### src/rtl/adder_pkg.sv
// Shared definitions for the pipelined adder: operation encodings and operand-prep helpers.
package adder_pkg;

    typedef logic [1:0] op_t;

    localparam op_t OP_ADD = 2'b00;
    localparam op_t OP_SUB = 2'b01;
    localparam op_t OP_ADC = 2'b10;
    localparam op_t OP_SBB = 2'b11;

    // Subtracts are done as a + ~b + c0, so only the B operand is inverted.
    function automatic logic op_inverts_b(op_t op);
        return (op == OP_SUB) || (op == OP_SBB);
    endfunction

    // SBB is a - b - !cin, which becomes a + ~b + cin.
    function automatic logic op_carry_in(op_t op, logic cin);
        logic c;
        case (op)
            OP_ADD:  c = 1'b0;
            OP_SUB:  c = 1'b1;
            default: c = cin;
        endcase
        return c;
    endfunction

endpackage

### src/rtl/chunk_adder.sv
// Combinational CW-bit ripple adder; also reports the carry into its top bit for overflow.
module chunk_adder #(
    parameter int CW = 8
) (
    input  logic [CW-1:0] a,
    input  logic [CW-1:0] b,
    input  logic          cin,
    output logic [CW-1:0] s,
    output logic          cout,
    output logic          c_msb_in
);

    logic [CW:0] c;

    always_comb begin
        c    = '0;
        s    = '0;
        c[0] = cin;
        for (int i = 0; i < CW; i++) begin
            s[i]   = a[i] ^ b[i] ^ c[i];
            c[i+1] = (a[i] & b[i]) | (c[i] & (a[i] ^ b[i]));
        end
    end

    assign cout     = c[CW];
    assign c_msb_in = c[CW-1];

endmodule

### src/rtl/pipelined_adder.sv
// Pipelined ADD/SUB/ADC/SBB: one CW-bit chunk summed per stage, carry rippling stage to stage.
module pipelined_adder
    import adder_pkg::*;
#(
    parameter int WIDTH  = 32,
    parameter int STAGES = 4
) (
    input  logic             clk,
    input  logic             rst_n,
    input  logic             in_valid,
    output logic             in_ready,
    input  op_t              op,
    input  logic [WIDTH-1:0] a,
    input  logic [WIDTH-1:0] b,
    input  logic             cin,
    output logic             out_valid,
    input  logic             out_ready,
    output logic [WIDTH-1:0] sum,
    output logic             cout,
    output logic             ovf,
    output logic             zero,
    output logic             neg
);

    localparam int CW = WIDTH / STAGES;

    if (WIDTH % STAGES != 0) begin : g_bad_params
        $error("pipelined_adder: WIDTH must be a multiple of STAGES");
    end

    // Handshake: a beat moves on any edge where valid && ready. The whole pipe advances
    // together (adv); while the output is valid and not taken, every stage holds and
    // in_ready is low, so the source must keep presenting its beat.
    logic adv;
    assign adv      = !out_valid || out_ready;
    assign in_ready = adv;

    logic [WIDTH-1:0] b_eff;
    logic             c0;
    assign b_eff = op_inverts_b(op) ? ~b : b;
    assign c0    = op_carry_in(op, cin);

    // Element k of the *_r arrays is the register at the output of stage k.
    // x_r holds finished sum chunks below chunk k+1 and still-unused A chunks above.
    logic [WIDTH-1:0] x_r [STAGES];
    logic [WIDTH-1:0] b_r [STAGES];
    logic             c_r [STAGES];
    logic             z_r [STAGES];
    logic             o_r [STAGES];
    logic             v_r [STAGES];

    // Stage inputs: ports for stage 0, previous stage registers otherwise.
    logic [WIDTH-1:0] sx [STAGES];
    logic [WIDTH-1:0] sb [STAGES];
    logic             sc [STAGES];
    logic             sz [STAGES];
    logic             sv [STAGES];

    logic [CW-1:0]    s_c  [STAGES];
    logic             co_c [STAGES];
    logic             cm_c [STAGES];

    function automatic logic [WIDTH-1:0] splice(logic [WIDTH-1:0] w, logic [CW-1:0] chunk, int k);
        logic [WIDTH-1:0] r;
        r = w;
        r[k*CW +: CW] = chunk;
        return r;
    endfunction

    for (genvar k = 0; k < STAGES; k++) begin : g_stage
        if (k == 0) begin : g_head
            assign sx[k] = a;
            assign sb[k] = b_eff;
            assign sc[k] = c0;
            assign sz[k] = 1'b1;
            assign sv[k] = in_valid;
        end else begin : g_tail
            assign sx[k] = x_r[k-1];
            assign sb[k] = b_r[k-1];
            assign sc[k] = c_r[k-1];
            assign sz[k] = z_r[k-1];
            assign sv[k] = v_r[k-1];
        end

        chunk_adder #(.CW(CW)) u_chunk (
            .a        (sx[k][k*CW +: CW]),
            .b        (sb[k][k*CW +: CW]),
            .cin      (sc[k]),
            .s        (s_c[k]),
            .cout     (co_c[k]),
            .c_msb_in (cm_c[k])
        );

        // o_r is only meaningful in the last stage, where the chunk top bit is the word MSB.
        always_ff @(posedge clk or negedge rst_n) begin
            if (!rst_n) begin
                v_r[k] <= 1'b0;
                x_r[k] <= '0;
                b_r[k] <= '0;
                c_r[k] <= 1'b0;
                z_r[k] <= 1'b0;
                o_r[k] <= 1'b0;
            end else if (adv) begin
                v_r[k] <= sv[k];
                x_r[k] <= splice(sx[k], s_c[k], k);
                b_r[k] <= sb[k];
                c_r[k] <= co_c[k];
                z_r[k] <= sz[k] && (s_c[k] == '0);
                o_r[k] <= cm_c[k] ^ co_c[k];
            end
        end
    end

    assign out_valid = v_r[STAGES-1];
    assign sum       = x_r[STAGES-1];
    assign cout      = c_r[STAGES-1];
    assign ovf       = o_r[STAGES-1];
    assign zero      = z_r[STAGES-1];
    assign neg       = x_r[STAGES-1][WIDTH-1];

endmodule

### config.mk
export PLATFORM = asap7
export DESIGN_NAME = pipelined_adder
export DESIGN_NICKNAME = d
export VERILOG_FILES = /design/src/rtl/adder_pkg.sv /design/src/rtl/chunk_adder.sv /design/src/rtl/pipelined_adder.sv
export SDC_FILE = /design/constraint.sdc
export NUM_CORES = 1
export LEC_CHECK = 0
export BUFFER_PORTS_ARGS = -buffer_cell BUFx2_ASAP7_75t_R
export CAP_MARGIN = 20
export CORE_MARGIN = 1
export CORE_UTILIZATION = 35
export CORNER = WC
export CTS_BUF_LIST = BUFx8_ASAP7_75t_R
export DETAILED_ROUTE_END_ITERATION = 6
export GPL_TIMING_DRIVEN = 0
export PLACE_DENSITY = 0.58
export SYNTH_ARGS = -nofsm -noshare
export SYNTH_HDL_FRONTEND = slang
export SYNTH_SLANG_ARGS = --single-unit
### constraint.sdc
# times in ps, capacitances in fF
create_clock -name clk -period 1260 [get_ports clk]
set_clock_uncertainty 20 [all_clocks]
set_input_delay 0 -clock clk [delete_from_list [all_inputs] [get_ports clk]]
set_output_delay 0 -clock clk [all_outputs]
set_load 5 [all_outputs]
### asap7_excerpts/config.mk
# Excerpt of asap7/config.mk
# A value set with ?= is a default, which the design's own settings replace.
export DONT_USE_CELLS          = *x1p*_ASAP7* *xp*_ASAP7*
export DONT_USE_CELLS          += SDF* ICG*
export PLACE_DENSITY ?= 0.60
export MIN_ROUTING_LAYER       ?= M2
export MIN_CLK_ROUTING_LAYER   ?= M4
export MAX_ROUTING_LAYER       ?= M7
### asap7_excerpts/tech.lef
# Excerpt of asap7/lef/asap7_tech_1x_201209.lef
LAYER M1
  TYPE ROUTING ;
  DIRECTION VERTICAL ;
  PITCH 0.036 ;
  WIDTH 0.018 ;
END M1
LAYER M2
  TYPE ROUTING ;
  DIRECTION HORIZONTAL ;
  WIDTH 0.018 ;
  PITCH 0.045 0.036 ;
END M2
LAYER M3
  TYPE ROUTING ;
  DIRECTION VERTICAL ;
  PITCH 0.036 ;
  WIDTH 0.018 ;
END M3
LAYER M4
  TYPE ROUTING ;
  DIRECTION HORIZONTAL ;
  PITCH 0.048 ;
  WIDTH 0.024 ;
END M4
LAYER M5
  TYPE ROUTING ;
  DIRECTION VERTICAL ;
  PITCH 0.048 ;
  WIDTH 0.024 ;
END M5
LAYER M6
  TYPE ROUTING ;
  DIRECTION HORIZONTAL ;
  PITCH 0.064 ;
  WIDTH 0.032 ;
END M6
LAYER M7
  TYPE ROUTING ;
  DIRECTION VERTICAL ;
  PITCH 0.064 ;
  WIDTH 0.032 ;
  TYPE ROUTING ;
  DIRECTION VERTICAL ;
END M7
# Excerpt of asap7/lef/asap7sc7p5t_28_R_1x_220121a.lef
SITE asap7sc7p5t
  CLASS CORE ;
  SIZE 0.054 BY 0.270 ;
END asap7sc7p5t
### asap7_excerpts/setRC.tcl
# Excerpt of asap7/setRC.tcl
# Resistance in kohm and capacitance in fF, per um of wire. Final timing uses extracted values instead.
set_layer_rc -layer M2 -resistance 4.62311E-02 -capacitance 1.84542E-01
set_layer_rc -layer M3 -resistance 3.63251E-02 -capacitance 1.53955E-01
set_layer_rc -layer M4 -resistance 2.03083E-02 -capacitance 1.89434E-01
set_layer_rc -layer M5 -resistance 1.93005E-02 -capacitance 1.71593E-01
set_layer_rc -layer M6 -resistance 1.18619E-02 -capacitance 1.76146E-01
set_layer_rc -layer M7 -resistance 1.25311E-02 -capacitance 1.47030E-01
set_wire_rc -signal -resistance 3.23151E-02 -capacitance 1.73323E-01
set_wire_rc -clock -resistance 5.13971E-02 -capacitance 1.44549E-01
### asap7_excerpts/cells.lib
/* Parts of the Liberty data used for synthesis and timing (excerpt, values as in the source).
   Cells: for some kinds of gate, the type with the most instances after synthesis of the first run.
   Some cells of the worst setup path after synthesis of the first run are included. Delay tables
   are given for some arcs of that path. Where several tables fit an arc's edges, the slowest sets
   its delay; tables that set no delay on this path are left out. Further tables are examples, with
   their first few index points only. Units and nominal conditions, the same in each file, are given
   once. Other cells, attributes and tables are omitted. */
/* asap7/lib/NLDM/asap7sc7p5t_AO_RVT_SS_nldm_211120.lib.gz */
library (asap7sc7p5t_AO_RVT_SS_nldm_211120) {
  delay_model : table_lookup;
  capacitive_load_unit (1,ff);
  leakage_power_unit : "1pW";
  time_unit : "1ps";
  voltage_unit : "1V";
  nom_temperature : 100;
  nom_voltage : 0.63;
  operating_conditions (PVT_0P63V_100C) {
    process : 1;
    temperature : 100;
    voltage : 0.63;
  }
  lu_table_template (delay_template_7x7_x1) {
    variable_1 : input_net_transition;
    variable_2 : total_output_net_capacitance;
  }
  cell (AO21x2_ASAP7_75t_R) {
    area : 0.10206;
    pin (Y) {
      direction : output;
      function : "(A1 * A2) + (B)";
      max_capacitance : 92.16;
      timing () {
        related_pin : "B";
        timing_sense : positive_unate;
        timing_type : combinational;
        when : "(!A1 * A2)";
        cell_rise (delay_template_7x7_x1) {
          index_1 ("5, 10, 20, 40, 80, 160, 320");
          index_2 ("1.44, 2.88, 5.76, 11.52, 23.04, 46.08, 92.16");
          values ( \
            "22.1918, 27.3728, 36.9322, 55.5655, 92.5565, 166.349, 313.865", \
            "24.0494, 29.1886, 38.7344, 57.4128, 94.4022, 168.219, 315.714", \
            "27.6767, 32.8423, 42.4477, 61.111, 98.126, 171.934, 319.459", \
            "34.3185, 39.5038, 49.1006, 67.7856, 104.816, 178.659, 326.168", \
            "43.6878, 49.0631, 58.7324, 77.4608, 114.496, 188.282, 335.818", \
            "56.7503, 62.4705, 72.2913, 90.956, 128.126, 201.948, 349.334", \
            "74.1093, 80.5104, 90.7741, 109.527, 146.493, 220.4, 368.491" \
          );
        }
      }
    }
    pin (A1) {
      direction : input;
      capacitance : 0.514953;
    }
    pin (A2) {
      direction : input;
      capacitance : 0.529686;
    }
    pin (B) {
      direction : input;
      capacitance : 0.530288;
    }
  }
}
/* asap7/lib/NLDM/asap7sc7p5t_INVBUF_RVT_SS_nldm_220122.lib.gz */
library (asap7sc7p5t_INVBUF_RVT_SS_nldm_211120) {
  cell (INVx1_ASAP7_75t_R) {
    area : 0.04374;
    leakage_power () {
      value : 707.158;
    }
    pin (Y) {
      direction : output;
      function : "!A";
      max_capacitance : 46.08;
    }
    pin (A) {
      direction : input;
      capacitance : 0.578766;
    }
  }
}
/* asap7/lib/NLDM/asap7sc7p5t_SEQ_RVT_SS_nldm_220123.lib */
library (asap7sc7p5t_SEQ_RVT_SS_nldm_220123) {
  power_lut_template (passive_power_template_7x1) {
    variable_1 : input_transition_time;
  }
  cell (DFFASRHQNx1_ASAP7_75t_R) {
    area : 0.37908;
    leakage_power () {
      value : 4004.39;
    }
    pin (QN) {
      direction : output;
      function : "IQN";
      max_capacitance : 46.08;
    }
    pin (CLK) {
      direction : input;
      capacitance : 0.433982;
      internal_power () {
        when : "(!D * !RESETN * !SETN * !QN)";
        rise_power (passive_power_template_7x1) {
          index_1 ("5, 10");
          values ( \
            "0.212268, 0.210696" \
          );
        }
      }
    }
    pin (D) {
      direction : input;
      capacitance : 0.527811;
    }
    pin (RESETN) {
      direction : input;
      capacitance : 0.704025;
    }
    pin (SETN) {
      direction : input;
      capacitance : 1.02641;
    }
    ff (IQN,IQNN) {
      clear : "!SETN";
      clocked_on : "CLK";
      next_state : "!D";
      preset : "!RESETN";
    }
  }
}
/* asap7/lib/NLDM/asap7sc7p5t_SIMPLE_RVT_SS_nldm_211120.lib.gz */
library (asap7sc7p5t_SIMPLE_RVT_SS_nldm_211120) {
  lu_table_template (delay_template_7x7_x1) {
    variable_1 : input_net_transition;
    variable_2 : total_output_net_capacitance;
  }
  power_lut_template (power_template_7x7_x1) {
    variable_1 : input_transition_time;
    variable_2 : total_output_net_capacitance;
  }
  cell (AND2x2_ASAP7_75t_R) {
    area : 0.08748;
    leakage_power () {
      value : 2258.46;
    }
    pin (Y) {
      direction : output;
      function : "(A * B)";
      max_capacitance : 92.16;
      internal_power () {
        related_pin : "B";
        rise_power (power_template_7x7_x1) {
          index_1 ("5, 10, 20");
          index_2 ("1.44, 2.88, 5.76");
          values ( \
            "0.138848, 0.144898, 0.150271", \
            "0.13715, 0.142799, 0.148319", \
            "0.133599, 0.138831, 0.144043" \
          );
        }
      }
    }
    pin (A) {
      direction : input;
      capacitance : 0.447496;
    }
    pin (B) {
      direction : input;
      capacitance : 0.490388;
    }
  }
  cell (FAx1_ASAP7_75t_R) {
    area : 0.20412;
    pin (CON) {
      direction : output;
      function : "(!A * !B) + (!A * !CI) + (!B * !CI)";
      max_capacitance : 46.08;
      timing () {
        related_pin : "B";
        timing_sense : negative_unate;
        timing_type : combinational;
        when : "(!A * CI)";
        cell_rise (delay_template_7x7_x1) {
          index_1 ("5, 10, 20, 40, 80, 160, 320");
          index_2 ("0.72, 1.44, 2.88, 5.76, 11.52, 23.04, 46.08");
          values ( \
            "31.4981, 40.9516, 59.4322, 96.078, 169.004, 314.83, 606.001", \
            "32.6253, 42.1087, 60.6915, 97.3902, 170.419, 316.141, 607.473", \
            "35.271, 44.8425, 63.7825, 100.404, 173.559, 319.323, 610.668", \
            "41.2688, 50.8346, 69.5097, 106.348, 179.568, 325.024, 616.641", \
            "52.4796, 63.4268, 82.0602, 118.709, 191.967, 337.768, 628.884", \
            "67.3411, 81.8956, 105.732, 145.106, 217.882, 363.115, 653.511", \
            "86.9037, 106.052, 137.015, 189.106, 270.987, 415.418, 705.196" \
          );
        }
      }
    }
    pin (SN) {
      direction : output;
      function : "(A * B * !CI) + (A * !B * CI) + (!A * B * CI) + (!A * !B * !CI)";
      max_capacitance : 46.08;
    }
    pin (A) {
      direction : input;
      capacitance : 1.68142;
    }
    pin (B) {
      direction : input;
      capacitance : 1.83977;
    }
    pin (CI) {
      direction : input;
      capacitance : 1.3961;
    }
  }
  cell (NOR2x1_ASAP7_75t_R) {
    area : 0.08748;
    pin (Y) {
      direction : output;
      function : "(!A * !B)";
      max_capacitance : 46.08;
      timing () {
        related_pin : "B";
        timing_sense : negative_unate;
        timing_type : combinational;
        cell_rise (delay_template_7x7_x1) {
          index_1 ("5, 10, 20, 40, 80, 160, 320");
          index_2 ("0.72, 1.44, 2.88, 5.76, 11.52, 23.04, 46.08");
          values ( \
            "12.1889, 16.9342, 26.1668, 44.5129, 81.1016, 154.208, 300.317", \
            "13.4956, 18.2622, 27.5688, 45.9378, 82.7083, 155.675, 301.895", \
            "16.5138, 21.2471, 30.6211, 48.9933, 85.4895, 158.619, 304.702", \
            "20.4932, 26.8619, 36.9603, 55.316, 91.9271, 164.929, 310.919", \
            "25.4163, 33.7926, 47.462, 68.3238, 104.858, 177.894, 323.032", \
            "30.898, 42.3245, 60.5409, 88.2329, 130.883, 203.894, 349.498", \
            "36.5327, 51.5052, 75.9461, 112.316, 169.817, 256.109, 400.973" \
          );
        }
      }
    }
    pin (A) {
      direction : input;
      capacitance : 0.940205;
    }
    pin (B) {
      direction : input;
      capacitance : 0.955654;
    }
  }
}
# --- Word-level counts from Yosys, hierarchy flattened ---
# Index checks and enable logic that the tools add are counted.
classes:
  eq_ne: 2
  n_mux: 2
  bitwise: 162
  reduce_logical: 11
op_table:
  columns: ["op", "n"]
  rows:
  - ["bitwise XOR 1 bit", 65]
  - ["bitwise AND 1 bit", 64]
  - ["logical NOT 8 bit", 4]
  - ["2-to-1 mux 32 bit", 1]
  - ["NOT 32 bit", 1]
  - ["OR 1 bit", 32]
  - ["logical AND 1 bit", 3]
  - ["== test 2 x 1 -> 1 bit, second input constant", 1]
  - ["== test 2 bit, second input constant", 1]
  - ["logical NOT 2 bit", 1]
  - ["logical OR 1 bit", 2]
  - ["one-hot mux 1 bit (2 select lines)", 1]
  - ["logical NOT 1 bit", 1]
word_totals:
  register_bits: 237
  elab_cells: 197

# --- Logic depth before layout (Yosys ltp) ---
# Gate-level depths: netlist of the first run.
depth:
  depth_word: 20
  depth_mapped: 20

# --- By module ---
# A second synthesis of the first run with hierarchy kept.
hier_totals:
  hier_cells: 842
  area_unflattened_um2: 133.742
modules_own_cells:
  columns: ["module", "instances", "cells_each", "area_per_inst_um2", "seq_area_each_um2"]
  rows:
  - ["pipelined_adder", 1, 746, 122.545, 71.646]
  - ["chunk_adder", 4, 24, 2.799, 0.000]

# --- Worst setup path before layout of the first run ---
# Ideal clock, no wire load.
synth_path:
  kind: "in2reg"
  start: "input op[0]"
  end: "register z_r (netlist bit sz[2])"
  setup_ps: 34.0
  arrival_ps: 766.7
  t_required_ps: 1206.0
  slack_ps: 439.3
  path_stages: 20
  n_path_buf: 2
  cell_sequence: "BUFx3 -> BUFx3 -> INVx1 -> OA21x2 -> FAx1 -> FAx1 -> INVx1 -> FAx1 -> INVx1 -> FAx1 -> INVx1 -> FAx1 -> INVx1 -> FAx1 -> INVx1 -> FAx1 -> FAx1 -> NOR2x1 -> AND5x1 -> AO21x2"
synth_via:
  elab_chain_cells: 20
synth_lines:
  columns: ["item", "line", "source"]
  rows:
  - ["start: declaration", "pipelined_adder.sv:12", "input op_t op,"]
  - ["== test 2 x 1 -> 1 bit or == test 2 bit (tied branches)", "adder_pkg.sv:13, adder_pkg.sv:19", null]
  - ["logical OR 1 bit", "adder_pkg.sv:13", "return (op == OP_SUB) || (op == OP_SBB);"]
  - ["2-to-1 mux 32 bit", "pipelined_adder.sv:40", "assign b_eff = op_inverts_b(op) ? ~b : b;"]
  - ["bitwise XOR 1 bit", "chunk_adder.sv:21", "c[i+1] = (a[i] & b[i]) | (c[i] & (a[i] ^ b[i]));"]
  - ["bitwise AND 1 bit", "chunk_adder.sv:21", null]
  - ["OR 1 bit", "chunk_adder.sv:21", null]
  - ["bitwise AND 1 bit", "chunk_adder.sv:21", null]
  - ["OR 1 bit", "chunk_adder.sv:21", null]
  - ["[... 5 more ...]", null, null]
  - ["OR 1 bit", "chunk_adder.sv:21", null]
  - ["bitwise AND 1 bit", "chunk_adder.sv:21", null]
  - ["OR 1 bit", "chunk_adder.sv:21", null]
  - ["bitwise AND 1 bit", "chunk_adder.sv:21", null]
  - ["OR 1 bit", "chunk_adder.sv:21", null]
  - ["bitwise XOR 1 bit *", "chunk_adder.sv:20", "s[i] = a[i] ^ b[i] ^ c[i];"]
  - ["net g_stage[0].u_chunk.s[7]", "chunk_adder.sv:8", "output logic [CW-1:0] s,"]
  - ["logical NOT 8 bit *", "pipelined_adder.sv:108", "z_r[k] <= sz[k] && (s_c[k] == '0);"]
  - ["end signal: indexed assignment", "pipelined_adder.sv:108", null]
  - ["end: declaration", "pipelined_adder.sv:48", "logic z_r [STAGES];"]
# The timed path passes the listed nets; every way through them passes the cells marked *.
# A chain may end at the register's enable or synchronous reset.

# --- Final worst setup path of the first run ---
layout_path:
  start: "register c_r[2] (netlist bit)"
  end: "register z_r (netlist bit sz[0])"
layout_via:
  elab_chain_cells: 17
layout_lines:
  columns: ["item", "line", "source"]
  rows:
  - ["start: declaration", "pipelined_adder.sv:47", "logic c_r [STAGES];"]
  - ["start signal: indexed assignment", "pipelined_adder.sv:107", "c_r[k] <= co_c[k];"]
  - ["bitwise AND 1 bit", "chunk_adder.sv:21", null]
  - ["OR 1 bit", "chunk_adder.sv:21", null]
  - ["bitwise AND 1 bit", "chunk_adder.sv:21", null]
  - ["OR 1 bit", "chunk_adder.sv:21", null]
  - ["bitwise AND 1 bit", "chunk_adder.sv:21", null]
  - ["OR 1 bit", "chunk_adder.sv:21", null]
  - ["bitwise AND 1 bit", "chunk_adder.sv:21", null]
  - ["OR 1 bit", "chunk_adder.sv:21", null]
  - ["bitwise AND 1 bit", "chunk_adder.sv:21", null]
  - ["OR 1 bit", "chunk_adder.sv:21", null]
  - ["bitwise AND 1 bit", "chunk_adder.sv:21", null]
  - ["OR 1 bit", "chunk_adder.sv:21", null]
  - ["bitwise AND 1 bit", "chunk_adder.sv:21", null]
  - ["OR 1 bit", "chunk_adder.sv:21", null]
  - ["bitwise XOR 1 bit", "chunk_adder.sv:20", null]
  - ["logical NOT 8 bit *", "pipelined_adder.sv:108", null]
  - ["logical AND 1 bit *", "pipelined_adder.sv:108", null]
# Mark *: on every way between the ends. The rest lies on a longest branch, timed or not.

# --- Cells and area after synthesis of the first run, for the excerpt's cell types ---
synth_cells_by_type:
  columns: ["lib_cell", "n", "total_area_um2"]
  rows:
  - ["DFFASRHQNx1", 189, 71.646]
  - ["INVx1", 119, 5.205]
  - ["AND2x2", 82, 7.173]
  - ["NOR2x1", 36, 3.149]
  - ["FAx1", 32, 6.532]
  - ["AO21x2", 1, 0.102]
  - ["other types (18)", 353, 37.456]
  - ["all cells", 812, 131.264]

# --- Cell delays on the worst setup path before layout of the first run ---
# Ideal clock, no wire load.
synth_path_start:
  kind: "in2reg"
  port_arrival_ps: 0.0
synth_arcs:
  columns: ["lib_cell", "pins", "edges", "in_slew_ps", "fanout", "load_fF", "arc_delay_ps"]
  rows:
  - ["BUFx3", "A -> Y", "fall -> fall", 0.0, 6, 4.88, 30.5]
  - ["BUFx3", "A -> Y", "fall -> fall", 23.7, 10, 8.31, 44.8]
  - ["INVx1", "A -> Y", "fall -> rise", 34.6, 1, 0.51, 17.0]
  - ["OA21x2", "A1 -> Y", "rise -> rise", 19.1, 1, 1.84, 36.5]
  - ["FAx1", "B -> CON", "rise -> fall", 21.9, 1, 1.84, 38.0]
  - ["FAx1", "B -> CON", "fall -> rise", 54.2, 1, 0.58, 43.3]
  - ["INVx1", "A -> Y", "rise -> fall", 57.7, 1, 1.84, 30.1]
  - ["FAx1", "B -> CON", "fall -> rise", 32.1, 1, 0.58, 37.0]
  - ["INVx1", "A -> Y", "rise -> fall", 52.8, 1, 1.84, 28.9]
  - ["FAx1", "B -> CON", "fall -> rise", 30.8, 1, 0.58, 36.6]
  - ["INVx1", "A -> Y", "rise -> fall", 52.6, 1, 1.84, 28.9]
  - ["FAx1", "B -> CON", "fall -> rise", 30.8, 1, 0.58, 36.6]
  - ["INVx1", "A -> Y", "rise -> fall", 52.5, 1, 1.84, 28.9]
  - ["FAx1", "B -> CON", "fall -> rise", 30.8, 1, 0.58, 36.6]
  - ["INVx1", "A -> Y", "rise -> fall", 52.5, 1, 1.84, 28.9]
  - ["FAx1", "B -> CON", "fall -> rise", 30.8, 1, 1.84, 53.3]
  - ["FAx1", "B -> SN", "rise -> fall", 84.3, 2, 1.46, 103.2]
  - ["NOR2x1", "B -> Y", "fall -> rise", 63.2, 1, 0.43, 20.3]
  - ["AND5x1", "D -> Y", "rise -> rise", 27.0, 1, 0.53, 61.3]
  - ["AO21x2", "B -> Y", "rise -> rise", 24.3, 1, 0.53, 25.8]
synth_capture:
  arrival_ps: 766.7
  t_required_ps: 1206.0
  slack_ps: 439.3

==> results.tsv, run 1 <==
stage	metric	value	unit
floorplan	Starting Density	35.4	%
sta	Finish-stage setup viols	0	
setup_path	reg2reg setup slack	405	ps
placed_design	Placed Area	153	µm²
cells_and_area	Fillers	1951	
clock_network	Post CTS Setup Buffer Count	0	
cells_and_area	register cell area after layout	71.6	µm²
yosys	post-synth top area cell	DFFASRHQNx1	
cells_and_area	Total Nets Final	1436	
power_and_ir_drop	pwr dens	3900	mW/mm²
clock_network	clock net sink count	189	
power_and_ir_drop	leakage power	1.54	µW
yosys	ys flop type	DFFASRHQNx1	
sta	post-layout min period	855	ps
setup_path	crit-path max FO	2	
cells_and_area	design area	172	µm²
clock_network	Max clock buf depth	2	
clock_network	worst-skew pair later-pin latency	95	ps
sta	relative slew slack	53.6	%
power_and_ir_drop	peak supply drop	1.14	mV
routing	Pre-antenna DRT Iters	3	
sta	pins over their slew limit	0	
placed_design	# port buffers	107	
placed_design	dpl hpwl	1990	µm
setup_path	CP arrival	898	ps
yosys	Async S/R FF share, synth	100	%
sta	fin crit share	67.9	%
clock_network	clock root buffer	BUFx8	
yosys	FF+latch count, synth	189	
sta	final count of hold timing violations	0	
floorplan	Die Y	21.4	µm
yosys	post-synthesis sequential area ratio	54.6	%
routing	Vias/cell	5.80	
yosys	Synth Warn #	1	
floorplan	die span in x	21.4	µm
setup_path	R2R Path Start	c_r[2]	
setup_path	worst setup path class	register to register	
power_and_ir_drop	Internal Pwr Total	420	µW
setup_path	worst reg2reg path depth	20	
run	MaxCap Viol Count	0	
global_route	Total GRT Usage	7.42	%
routing	routed wire length per instance	1.81	µm
clock_network	Num CTS Buffers	17	
worst_hold_path	Hold Path Cell Cnt	5	
yosys	Synth top area share	54.6	%
floorplan	std cell rows	71	
power_and_ir_drop	clock share of power	14.0	%
cells_and_area	Antenna Cells	0	
sta	setup TNS	0	ps
setup_path	endpoint class of the critical path	register	
cells_and_area	Core Util, Final	46.5	%
yosys	Syn Inst Count	812	
sta	Slew @ Worst Pin	149	ps
setup_path	r2r endpoint	sz[0]	
status	status	complete, no violations	
global_route	vias in the first global route	8148	
placed_design	pre-CTS setup slack	373	ps
yosys	count leader, synth	DFFASRHQNx1	
sta	FMAX	1.17	GHz
floorplan	Die Area	456	µm²
sta	unrepaired setup endpoints after global routing	no	
routing	1st-iter DRT viols	121	
clock_network	CTS tree	done	
power_and_ir_drop	P_sw	250	µW
setup_path	Startpoint Class	register	
worst_hold_path	Worst Hold Launch	b[6]	
global_route	first-pass GRT wire length	4240	µm
yosys	top cells by area, synth	DFFASRHQNx1, AOI21x1, AND2x2	
yosys	syn_area_per_cell	0.162	µm²
routing	Remaining DRCs	0	
sta	worst hold slack	7.82	ps
worst_hold_path	Hold Path End	sx[70]	
power_and_ir_drop	Net Sw Frac	37.2	%
clock_network	H-tree depth	4	
floorplan	core area	371	µm²
yosys	Yosys cell types	24	
global_route	largest net degree at the start of global routing	60	
setup_path	Crit path required time	1302	ps
clock_network	CTS clk-pin slew, worst paths	27	ps
cells_and_area	multi-input logic area	48.9	µm²
power_and_ir_drop	power share of the sequential group	38.7	%
worst_hold_path	worst hold path class	primary input to register	
sta	worst setup margin	405	ps
routing	Vias	8631	
floorplan	IO Count	109	
yosys	list of most frequent post-synthesis cells	DFFASRHQNx1, INVx1, AND2x2	
power_and_ir_drop	logic gate share of total power	47.4	%
cells_and_area	area grow syn2layout	31.1	%
routing	total wire length	2700	µm
cells_and_area	share of post-route cells with drive strength above 1	43.1	%
global_route	total gr overflow	0	
placed_design	placer congestion estimate	0.541	
routing	post-route ant nets	0	
yosys	Post-Syn Area	131	µm²
-- per-stage QoR --
stage,std cells,power (µW)
after CTS,1488,676
final,1488,671
after floorplan,1000,510
after detailed placement,1252,567
after global placement,1249,564
after global routing,1488,698
-- cell usage in the layout (no fill, tap or decap), types with 4 or more instances in the layout --
| cell | n |
|---|---|
| AND2x2 | 82 |
| AND3x1 | 6 |
| AND4x1 | 4 |
| AO21x1 | 53 |
| AOI21x1 | 64 |
| BUFx2 | 315 |
| BUFx3 | 29 |
| BUFx6f | 12 |
| BUFx8 | 21 |
| DFFASRHQNx1 | 189 |
| FAx1 | 32 |
| INVx1 | 121 |
| INVx3 | 6 |
| NAND2x1 | 68 |
| NOR2x1 | 36 |
| OA21x2 | 68 |
| TIEHIx1 | 189 |
| XOR2x2 | 31 |
-- registers in the layout, summed over array words and instances, names as in the netlist --
register and cells:
ovf 1, cout 1, out_valid 1, sv 3
zero 1, b_r 48, sz 3, c_r 3
sum 32, sx 96
-- power by group through the flow --
stage	combinational, µW	clock [µW]	sequential, µW
5_1_grt	335	99.1	263
3_3_place_gp	300	0	264
6_report	318	93.7	260
4_1_cts	320	95.1	260
3_5_place_dp	303	0	263
2_1_floorplan	252	0	258
-- logic make-up (layout without fill, tap and decap cells) --
group           Yosys count  count (layout)  share of synthesized area [%]
simple gates            199             199                           13.4
compound gates          189             189                           14.9
flops                   189             189                           54.6
buf+inv                 169             515                           8.11
xor+xnor                 33              33                           4.03
fa+ha+maj                32              32                           4.98
other cells               1             189                         0.0333
-- routing by layer --
layer,GRT usage (%),routed length (µm),up-vias,share of wire [%]
M1,-,-,3280,-
M2,17.7,1140,4945,42
M3,14.5,1300,336,48
M4,2.23,188,70,7.0
M5,1.97,65,0,2.4
M6,0,0,0,0
M7,0,0,-,0
-- repair_timing --
item,in CTS,in global routing
hold buffers,204,0
endpoints found under the setup margin,0,0
endpoints found under the hold margin,248,0
-- worst max path at each step --
stage,startpoint,to,slack (ps),cells after the start
2_1_floorplan,op[0],sz[2],439,20
3_3_place_gp,op[0],sz[2],379,20
3_5_place_dp,op[0],sz[2],373,20
4_1_cts,c_r[2],sz[0],396,20
5_1_grt,c_r[2],sz[0],355,20
6_report,c_r[2],sz[0],405,20
-- worst max-delay path: stages (launching register included) --
cell	delay, ps
DFFASRHQNx1	82
INVx1	26
FAx1	38
INVx1	28
FAx1	35
INVx1	27
FAx1	34
INVx1	27
FAx1	33
INVx1	28
FAx1	35
INVx1	27
FAx1	33
INVx1	27
FAx1	36
INVx1	28
FAx1	90
AND4x1	64
AND3x1	43
AO32x1	38
BUFx3	25
-- final cells by class --
class	count	area share, %
multi-input cells	453	28.4
inverters	120	3.07
well taps	142	2.41
clock inverters	12	0.500
clock buffers	20	2.03
tie cells	189	4.80
plain buffers	49	3.12
flip-flops and latches	189	41.6
repair buffers	314	14.0
Power figures use the tool's default switching activity.
==> run 2: changes to the inputs <==
clock period = 850 ps   (was 1260 ps; I/O delays follow)
==> run 2 against run 1 <==
  * Hold slack better by 0.43 ps
  * Sequential share of layout area is 0.077 points lower
  * Non-clock buffer count increased by 4
==> results.tsv, run 2 (synthesis gave the netlist of run 1 again) <==
stage	metric	value	unit	change
clock_network	CTS tree	done		
power_and_ir_drop	Internal Pwr Total	629	µW	+50%
setup_path	max incr delay on CP	82	ps	-8 ps
placed_design	dpl hpwl	1990	µm	unchanged
floorplan	Die Area	456	µm²	unchanged
cells_and_area	fin cells	1492		+0.27%
setup_path	endpoint class of the critical path	register		
setup_path	Startpoint Class	register		
floorplan	Die Y	21.4	µm	unchanged
global_route	largest net degree at the start of global routing	60		unchanged
power_and_ir_drop	logic gate share of total power	47.8	%	+0.4 points
worst_hold_path	Hold Path End	sx[70]		
setup_path	reg2reg setup slack	24	ps	-381 ps
cells_and_area	share of post-route cells with drive strength above 1	43.4	%	+0.32 points
power_and_ir_drop	pwr dens	5810	mW/mm²	+49%
placed_design	placer congestion estimate	0.541		unchanged
setup_path	worst setup path class	register to register		
clock_network	worst-skew pair later-pin latency	95	ps	about the same
clock_network	clock root buffer	BUFx8		
global_route	first-pass GRT wire length	4250	µm	about the same
clock_network	H-tree depth	4		unchanged
sta	Finish-stage setup viols	0		unchanged
cells_and_area	area grow syn2layout	31.4	%	
sta	pins over their slew limit	0		unchanged
floorplan	die span in x	21.4	µm	unchanged
sta	fin crit share	97.2	%	+29 points
cells_and_area	Largest register FFs	96		unchanged
cells_and_area	Total Nets Final	1440		+0.28%
global_route	Total GRT Usage	7.42	%	about the same
cells_and_area	Antenna Cells	0		unchanged
routing	1st-iter DRT viols	141		+17%
power_and_ir_drop	leakage power	1.55	µW	+0.17%
cells_and_area	most common cell after layout, fill and taps aside	BUFx2		
setup_path	CP arrival	874	ps	-24 ps
placed_design	Placed Area	153	µm²	unchanged
clock_network	Num CTS Buffers	17		unchanged
sta	final count of hold timing violations	0		unchanged
setup_path	CP delay by family, top	adder cells		
cells_and_area	design area	172	µm²	+0.19%
placed_design	# port buffers	107		unchanged
global_route	grt M3 use	14.5	%	about the same
power_and_ir_drop	peak supply drop	1.69	mV	+48%
sta	FMAX	1.21	GHz	+3.5%
setup_path	Slowest cell on crit path	DFFASRHQNx1		
worst_hold_path	Worst Hold Launch	b[6]		
floorplan	core area	371	µm²	unchanged
global_route	total gr overflow	0		unchanged
floorplan	Starting Density	35.4	%	unchanged
clock_network	CTS clk-pin slew, worst paths	28	ps	about the same
routing	post-route ant nets	0		unchanged
setup_path	Crit path required time	898	ps	-405 ps
power_and_ir_drop	power share of the sequential group	38.4	%	-0.3 points
global_route	M2 GRT Util	17.7	%	about the same
routing	Vias/cell	5.80		about the same
routing	Pre-antenna DRT Iters	2		-1
clock_network	clock net sink count	189		unchanged
status	status	complete, no violations		
setup_path	crit-path max FO	2		unchanged
run	MaxCap Viol Count	0		unchanged
floorplan	IO Count	109		unchanged
cells_and_area	commonest cells after routing, fill and taps aside	BUFx2, DFFASRHQNx1, TIEHIx1, INVx1, AND2x2		
worst_hold_path	worst hold path class	primary input to register		
global_route	Most Crowded Layer GR	M2		
routing	total wire length	2710	µm	+0.26%
setup_path	Critical path buffers and inverters	8		-1
setup_path	R2R Path Start	b_r[80]		
sta	setup TNS	0	ps	unchanged
power_and_ir_drop	clock share of power	13.8	%	-0.2 points
worst_hold_path	Hold Path Cell Cnt	5		unchanged
power_and_ir_drop	Net Sw Frac	37.1	%	-0.084 points
clock_network	Max clock buf depth	2		unchanged
power_and_ir_drop	P_sw	372	µW	+49%
global_route	M4 usage	2.23	%	unchanged
sta	Slew @ Worst Pin	142	ps	-6.32 ps
routing	Remaining DRCs	0		unchanged
floorplan	std cell rows	71		unchanged
routing	Vias	8661		+0.35%
global_route	vias in the first global route	8154		+0.074%
sta	post-layout min period	826	ps	-29.1 ps
placed_design	# placed instances	1252		unchanged
sta	unrepaired setup endpoints after global routing	yes		
sta	relative slew slack	55.6	%	+2.0 points
setup_path	Critical Path, Cell by Cell	INVx1, FAx1, INVx1, FAx1, INVx1, FAx1, INVx1, FAx1, INVx1, FAx1, INVx1, FAx1, INVx1, FAx1, INVx1, FAx1, AND4x1, AND3x1, AO32x1		
setup_path	worst reg2reg path depth	19		-5.0%
routing	routed wire length per instance	1.81	µm	about the same
setup_path	r2r endpoint	sz[0]		
==> run 2: changes by cell type in the layout (fill, tap and decap cells not counted) <==
cell	before	now
BUFx2	315	319
INVx2	2	4
INVx1	121	119
==> run 2: timing repair <==
action | 4_1_cts | 5_1_grt
setup endpoints to repair | 1 | 2
hold buffers | 204 | 1
hold endpoints to repair | 248 | 1
setup buffers | 1 | 3
gates cloned | 0 | 0
pin swaps | 1 | 10
==> run 2: routing by layer <==
| metal | wire (µm) | share of wire [%] |
|---|---|---|
| M2 | 1140 | 42 |
| M3 | 1310 | 48 |
| M4 | 189 | 7.0 |
| M5 | 64 | 2.4 |
| M6 | 0 | 0 |
| M7 | 0 | 0 |
==> run 2: final cells by class <==
| cell class | count | area (µm²) |
|---|---|---|
| multi-input cells | 453 | 48.9 |
| repair buffers | 319 | 24.5 |
| clock inverters | 12 | 0.860 |
| flip-flops and latches | 189 | 71.6 |
| clock buffers | 20 | 3.50 |
| fillers | 1946 | 198 |
| inverters | 120 | 5.31 |
| tie cells | 189 | 8.27 |
| plain buffers | 48 | 5.28 |
| well taps | 142 | 4.14 |
==> run 2: worst min-delay path, stage by stage <==
cell	delay, ps
BUFx2	21
XOR2x2	41
FAx1	34
BUFx2	37
AOI21x1	14
==> run 2: worst max-delay path by stage <==
| stage | from | end | slack (ps) | depth (start not counted) |
|---|---|---|---|---|
| detailed placement | op[0] | sz[2] | -37 | 20 |
| floorplan | op[0] | sz[2] | 29 | 20 |
| finish | b_r[80] | sz[0] | 24 | 19 |
| CTS | c_r[2] | sz[0] | 5 | 20 |
| global route | sx[48] | sz[0] | -25 | 19 |
| global placement | op[0] | sz[2] | -31 | 20 |
==> run 2: power groups by stage <==
stage          clock [µW]  sequential [µW]  combinational (µW)
2_1_floorplan           0              382                 373
3_3_place_gp            0              392                 444
3_5_place_dp            0              390                 449
4_1_cts               141              386                 477
5_1_grt               147              390                 505
6_report              139              385                 479
==> run 2: per-stage QoR <==
step / hold WS (ps) / util [%] / setup slack [ps] / power [µW]
6_report: 8.25 / 46.5 / 23.7 / 1000
5_1_grt: 3.14 / 46.5 / -24.9 / 1040
4_1_cts: 1.02 / 46.5 / 5.22 / 1000
3_5_place_dp: 0.567 / 41.2 / -37.3 / 839
3_3_place_gp: 16.3 / 40.9 / -31.2 / 836
2_1_floorplan: -48.2 / - / 29.3 / 755
==> run 3: changes to the inputs <==
ABC_AREA = 1   (was default)
==> run 3 against run 2 <==
  * Largest cell class unchanged
  * Non-clock buffer count grew 3
  * Synthesized cell count is 4.3% higher
  * Setup slack improved by 25 ps
  * First-iteration DRC count is 11% higher
  * Via count rose by 3.9%
  * Sequential cell count unchanged
  * Routed wire length is 5.0% higher
  * Register-to-register slack improved by 25 ps
==> results.tsv, run 3 <==
stage	metric	value	unit	change
clock_network	Max clock buf depth	2		unchanged
sta	pins over their slew limit	0		unchanged
power_and_ir_drop	Internal Pwr Total	616	µW	-2.1%
global_route	total gr overflow	0		unchanged
cells_and_area	Total Nets Final	1477		+2.6%
routing	Remaining DRCs	0		unchanged
global_route	Total GRT Usage	7.87	%	+0.45 points
worst_hold_path	worst hold path class	primary input to register		
setup_path	reg2reg setup slack	49	ps	+25 ps
cells_and_area	fin cells	1529		+2.5%
clock_network	H-tree depth	4		unchanged
placed_design	pre-CTS setup slack	-26.5	ps	+10.8 ps
sta	worst hold slack	6.39	ps	-1.86 ps
yosys	post-synthesis simple-gate area fraction	14.7	%	+1.3 points
setup_path	Crit path required time	894	ps	-4 ps
floorplan	IO Count	109		unchanged
cells_and_area	Largest register FFs	96		unchanged
setup_path	R2R Path Start	c_r[1]		
global_route	first-pass GRT wire length	4530	µm	+6.6%
floorplan	Die Y	21.4	µm	+0.17%
power_and_ir_drop	Net Sw Frac	40.0	%	+2.9 points
clock_network	clock net sink count	189		unchanged
yosys	Synth top area share	54.4	%	-0.21 points
setup_path	worst setup path class	register to register		
yosys	Synth Warn #	1		unchanged
sta	post-layout min period	801	ps	-25.0 ps
sta	FMAX	1.25	GHz	+3.1%
cells_and_area	commonest cells after routing, fill and taps aside	BUFx2, DFFASRHQNx1, TIEHIx1, AO21x1, INVx1		
sta	Slew @ Worst Pin	215	ps	+73.2 ps
setup_path	endpoint class of the critical path	register		
floorplan	Die Area	458	µm²	+0.35%
routing	Pre-antenna DRT Iters	3		+1
placed_design	# port buffers	107		unchanged
routing	post-route ant nets	0		unchanged
yosys	FF+latch count, synth	189		unchanged
floorplan	die span in x	21.4	µm	+0.17%
yosys	post-synthesis sequential area ratio	54.4	%	-0.21 points
global_route	largest net degree at the start of global routing	71		+18%
power_and_ir_drop	peak supply drop	1.97	mV	+17%
yosys	Async S/R FF share, synth	100	%	unchanged
setup_path	crit-path max FO	2		unchanged
routing	routed wire length per instance	1.86	µm	+2.4%
setup_path	Startpoint Class	register		
routing	total wire length	2840	µm	+5.0%
worst_hold_path	Worst Hold Launch	b[2]		
worst_hold_path	Hold Path Cell Cnt	5		unchanged
yosys	largest family of logic cells by synthesized area	simple AND/OR/NAND/NOR gates		
yosys	Yosys cell types	23		-4.2%
power_and_ir_drop	P_sw	412	µW	+11%
yosys	xor/xnor cell area share of the yosys netlist	4.02	%	-0.015 points
placed_design	# placed instances	1286		+2.7%
run	MaxCap Viol Count	0		unchanged
yosys	post-synth top area cell	DFFASRHQNx1		
yosys	Syn Inst Count	847		+4.3%
yosys	top cells by area, synth	DFFASRHQNx1, AO21x1, NOR2x1		
floorplan	core area	371	µm²	unchanged
power_and_ir_drop	power share of the sequential group	37.0	%	-1.4 points
sta	relative slew slack	32.7	%	-23 points
status	status	complete, no violations		
yosys	list of most frequent post-synthesis cells	DFFASRHQNx1, AO21x1, INVx1		
sta	unrepaired setup endpoints after global routing	no		
power_and_ir_drop	logic gate share of total power	48.9	%	+1.1 points
yosys	ys flop type	DFFASRHQNx1		
yosys	syn_area_per_cell	0.156	µm²	-3.8%
routing	1st-iter DRT viols	157		+11%
placed_design	dpl hpwl	2010	µm	+1.1%
clock_network	CTS clk-pin slew, worst paths	31	ps	+3 ps
cells_and_area	Antenna Cells	0		unchanged
clock_network	worst-skew pair later-pin latency	98	ps	+3 ps
setup_path	CP arrival	845	ps	-29 ps
yosys	Post-Syn Area	132	µm²	+0.38%
power_and_ir_drop	leakage power	1.53	µW	-1.1%
power_and_ir_drop	pwr dens	5940	mW/mm²	+2.1%
clock_network	Num CTS Buffers	17		unchanged
cells_and_area	area grow syn2layout	31.6	%	
routing	Vias	9001		+3.9%
clock_network	clock root buffer	BUFx8		
worst_hold_path	Hold Path End	sx[66]		
power_and_ir_drop	clock share of power	14.1	%	+0.3 points
routing	Vias/cell	5.89		+1.4%
sta	Finish-stage setup viols	0		unchanged
floorplan	std cell rows	71		unchanged
cells_and_area	share of post-route cells with drive strength above 1	34.0	%	-9.4 points
floorplan	Starting Density	35.6	%	+0.13 points
sta	worst setup margin	48.7	ps	+25.0 ps
sta	fin crit share	94.3	%	-2.9 points
setup_path	r2r endpoint	sum[31]		
placed_design	placer congestion estimate	0.545		+0.78%
yosys	Compound-Gate Fraction of Synth Area	13.6	%	-1.2 points
clock_network	CTS tree	done		
cells_and_area	most common cell after layout, fill and taps aside	BUFx2		
global_route	vias in the first global route	8548		+4.8%
cells_and_area	Fillers	1933		-0.67%
yosys	count leader, synth	DFFASRHQNx1		
sta	final count of hold timing violations	0		unchanged
setup_path	worst reg2reg path depth	18		-1
yosys	adder-cell share of the synthesized area	4.96	%	-0.019 points
==> run 3: worst max-delay path by stage <==
stage                   end  slack [ps]  cells after the start   start
floorplan             sz[2]          44                     20   op[0]
global placement      sz[2]         -23                     20   op[0]
detailed placement    sz[2]         -27                     20   op[0]
CTS                 sum[31]          41                     18  c_r[1]
global route          sz[2]           8                     21   op[0]
finish              sum[31]          49                     18  c_r[1]
==> run 3: logic make-up (layout without fill, tap and decap cells) <==
logic type               count (synthesis)  count (layout)
adder cells (fa/ha/maj)                 32              32
flip-flops                             189             189
AO/OA/AOI/OAI                          189             189
AND/OR/NAND/NOR                        217             217
XOR/XNOR                                33              33
other                                    1             189
buffers and inverters                  186             538
==> run 3: final cells by class <==
class                   instances  area, µm²  share of cell area, %
plain buffers                  50       4.97                   2.87
clock buffers                  17       2.97                   1.72
clock inverters                15       2.04                   1.18
inverters                     136       5.96                   3.44
multi-input cells             471       49.1                   28.3
flip-flops and latches        189       71.6                   41.3
well taps                     142       4.14                   2.39
tie cells                     189       8.27                   4.77
repair buffers                320       24.3                   14.0
==> run 3: metal layers <==
| layer | routed length, µm | share of wire (%) | track usage [%] | vias to the layer above |
|---|---|---|---|---|
| M1 | - | - | - | 3400 |
| M2 | 1140 | 40 | 18.6 | 5086 |
| M3 | 1430 | 50 | 16.1 | 437 |
| M4 | 198 | 7.0 | 1.70 | 78 |
| M5 | 73 | 2.6 | 2.02 | 0 |
| M6 | 0 | 0 | 0 | 0 |
| M7 | 0 | 0 | 0 | - |
==> run 3: stage by stage <==
stage                     TNS [ps]  cell area (µm²)  power (µW)  util, %
after floorplan                  0              140         776        -
after global placement       -23.1              152         862     41.0
after detailed placement     -26.5              153         864     41.3
after CTS                        0              173        1030     46.7
after global routing             0              173        1070     46.8
final                            0              173        1030     46.8
==> run 3: critical path, cell delays in order, from the launching register on <==
cell         delay (ps)
DFFASRHQNx1          83
INVx1                28
FAx1                 39
INVx1                27
FAx1                 34
INVx1                26
FAx1                 33
INVx1                27
FAx1                 33
INVx1                26
FAx1                 33
INVx1                27
FAx1                 34
INVx1                29
FAx1                 52
INVx1                36
FAx1                102
NAND2x2              41
OA21x2               38
==> run 3: power by group through the flow <==
stage                     registers [µW]  logic, µW  clock network [µW]
after global routing                 385        532                 154
after global placement               387        474                   0
after detailed placement             386        479                   0
after CTS                            381        503                 148
final                                381        503                 146
after floorplan                      379        398                   0
==> run 3: repair_timing <==
action	CTS	global route
endpoints found under the hold margin	290	1
hold buffers	207	2
setup buffers	0	2
setup endpoints to repair	0	1
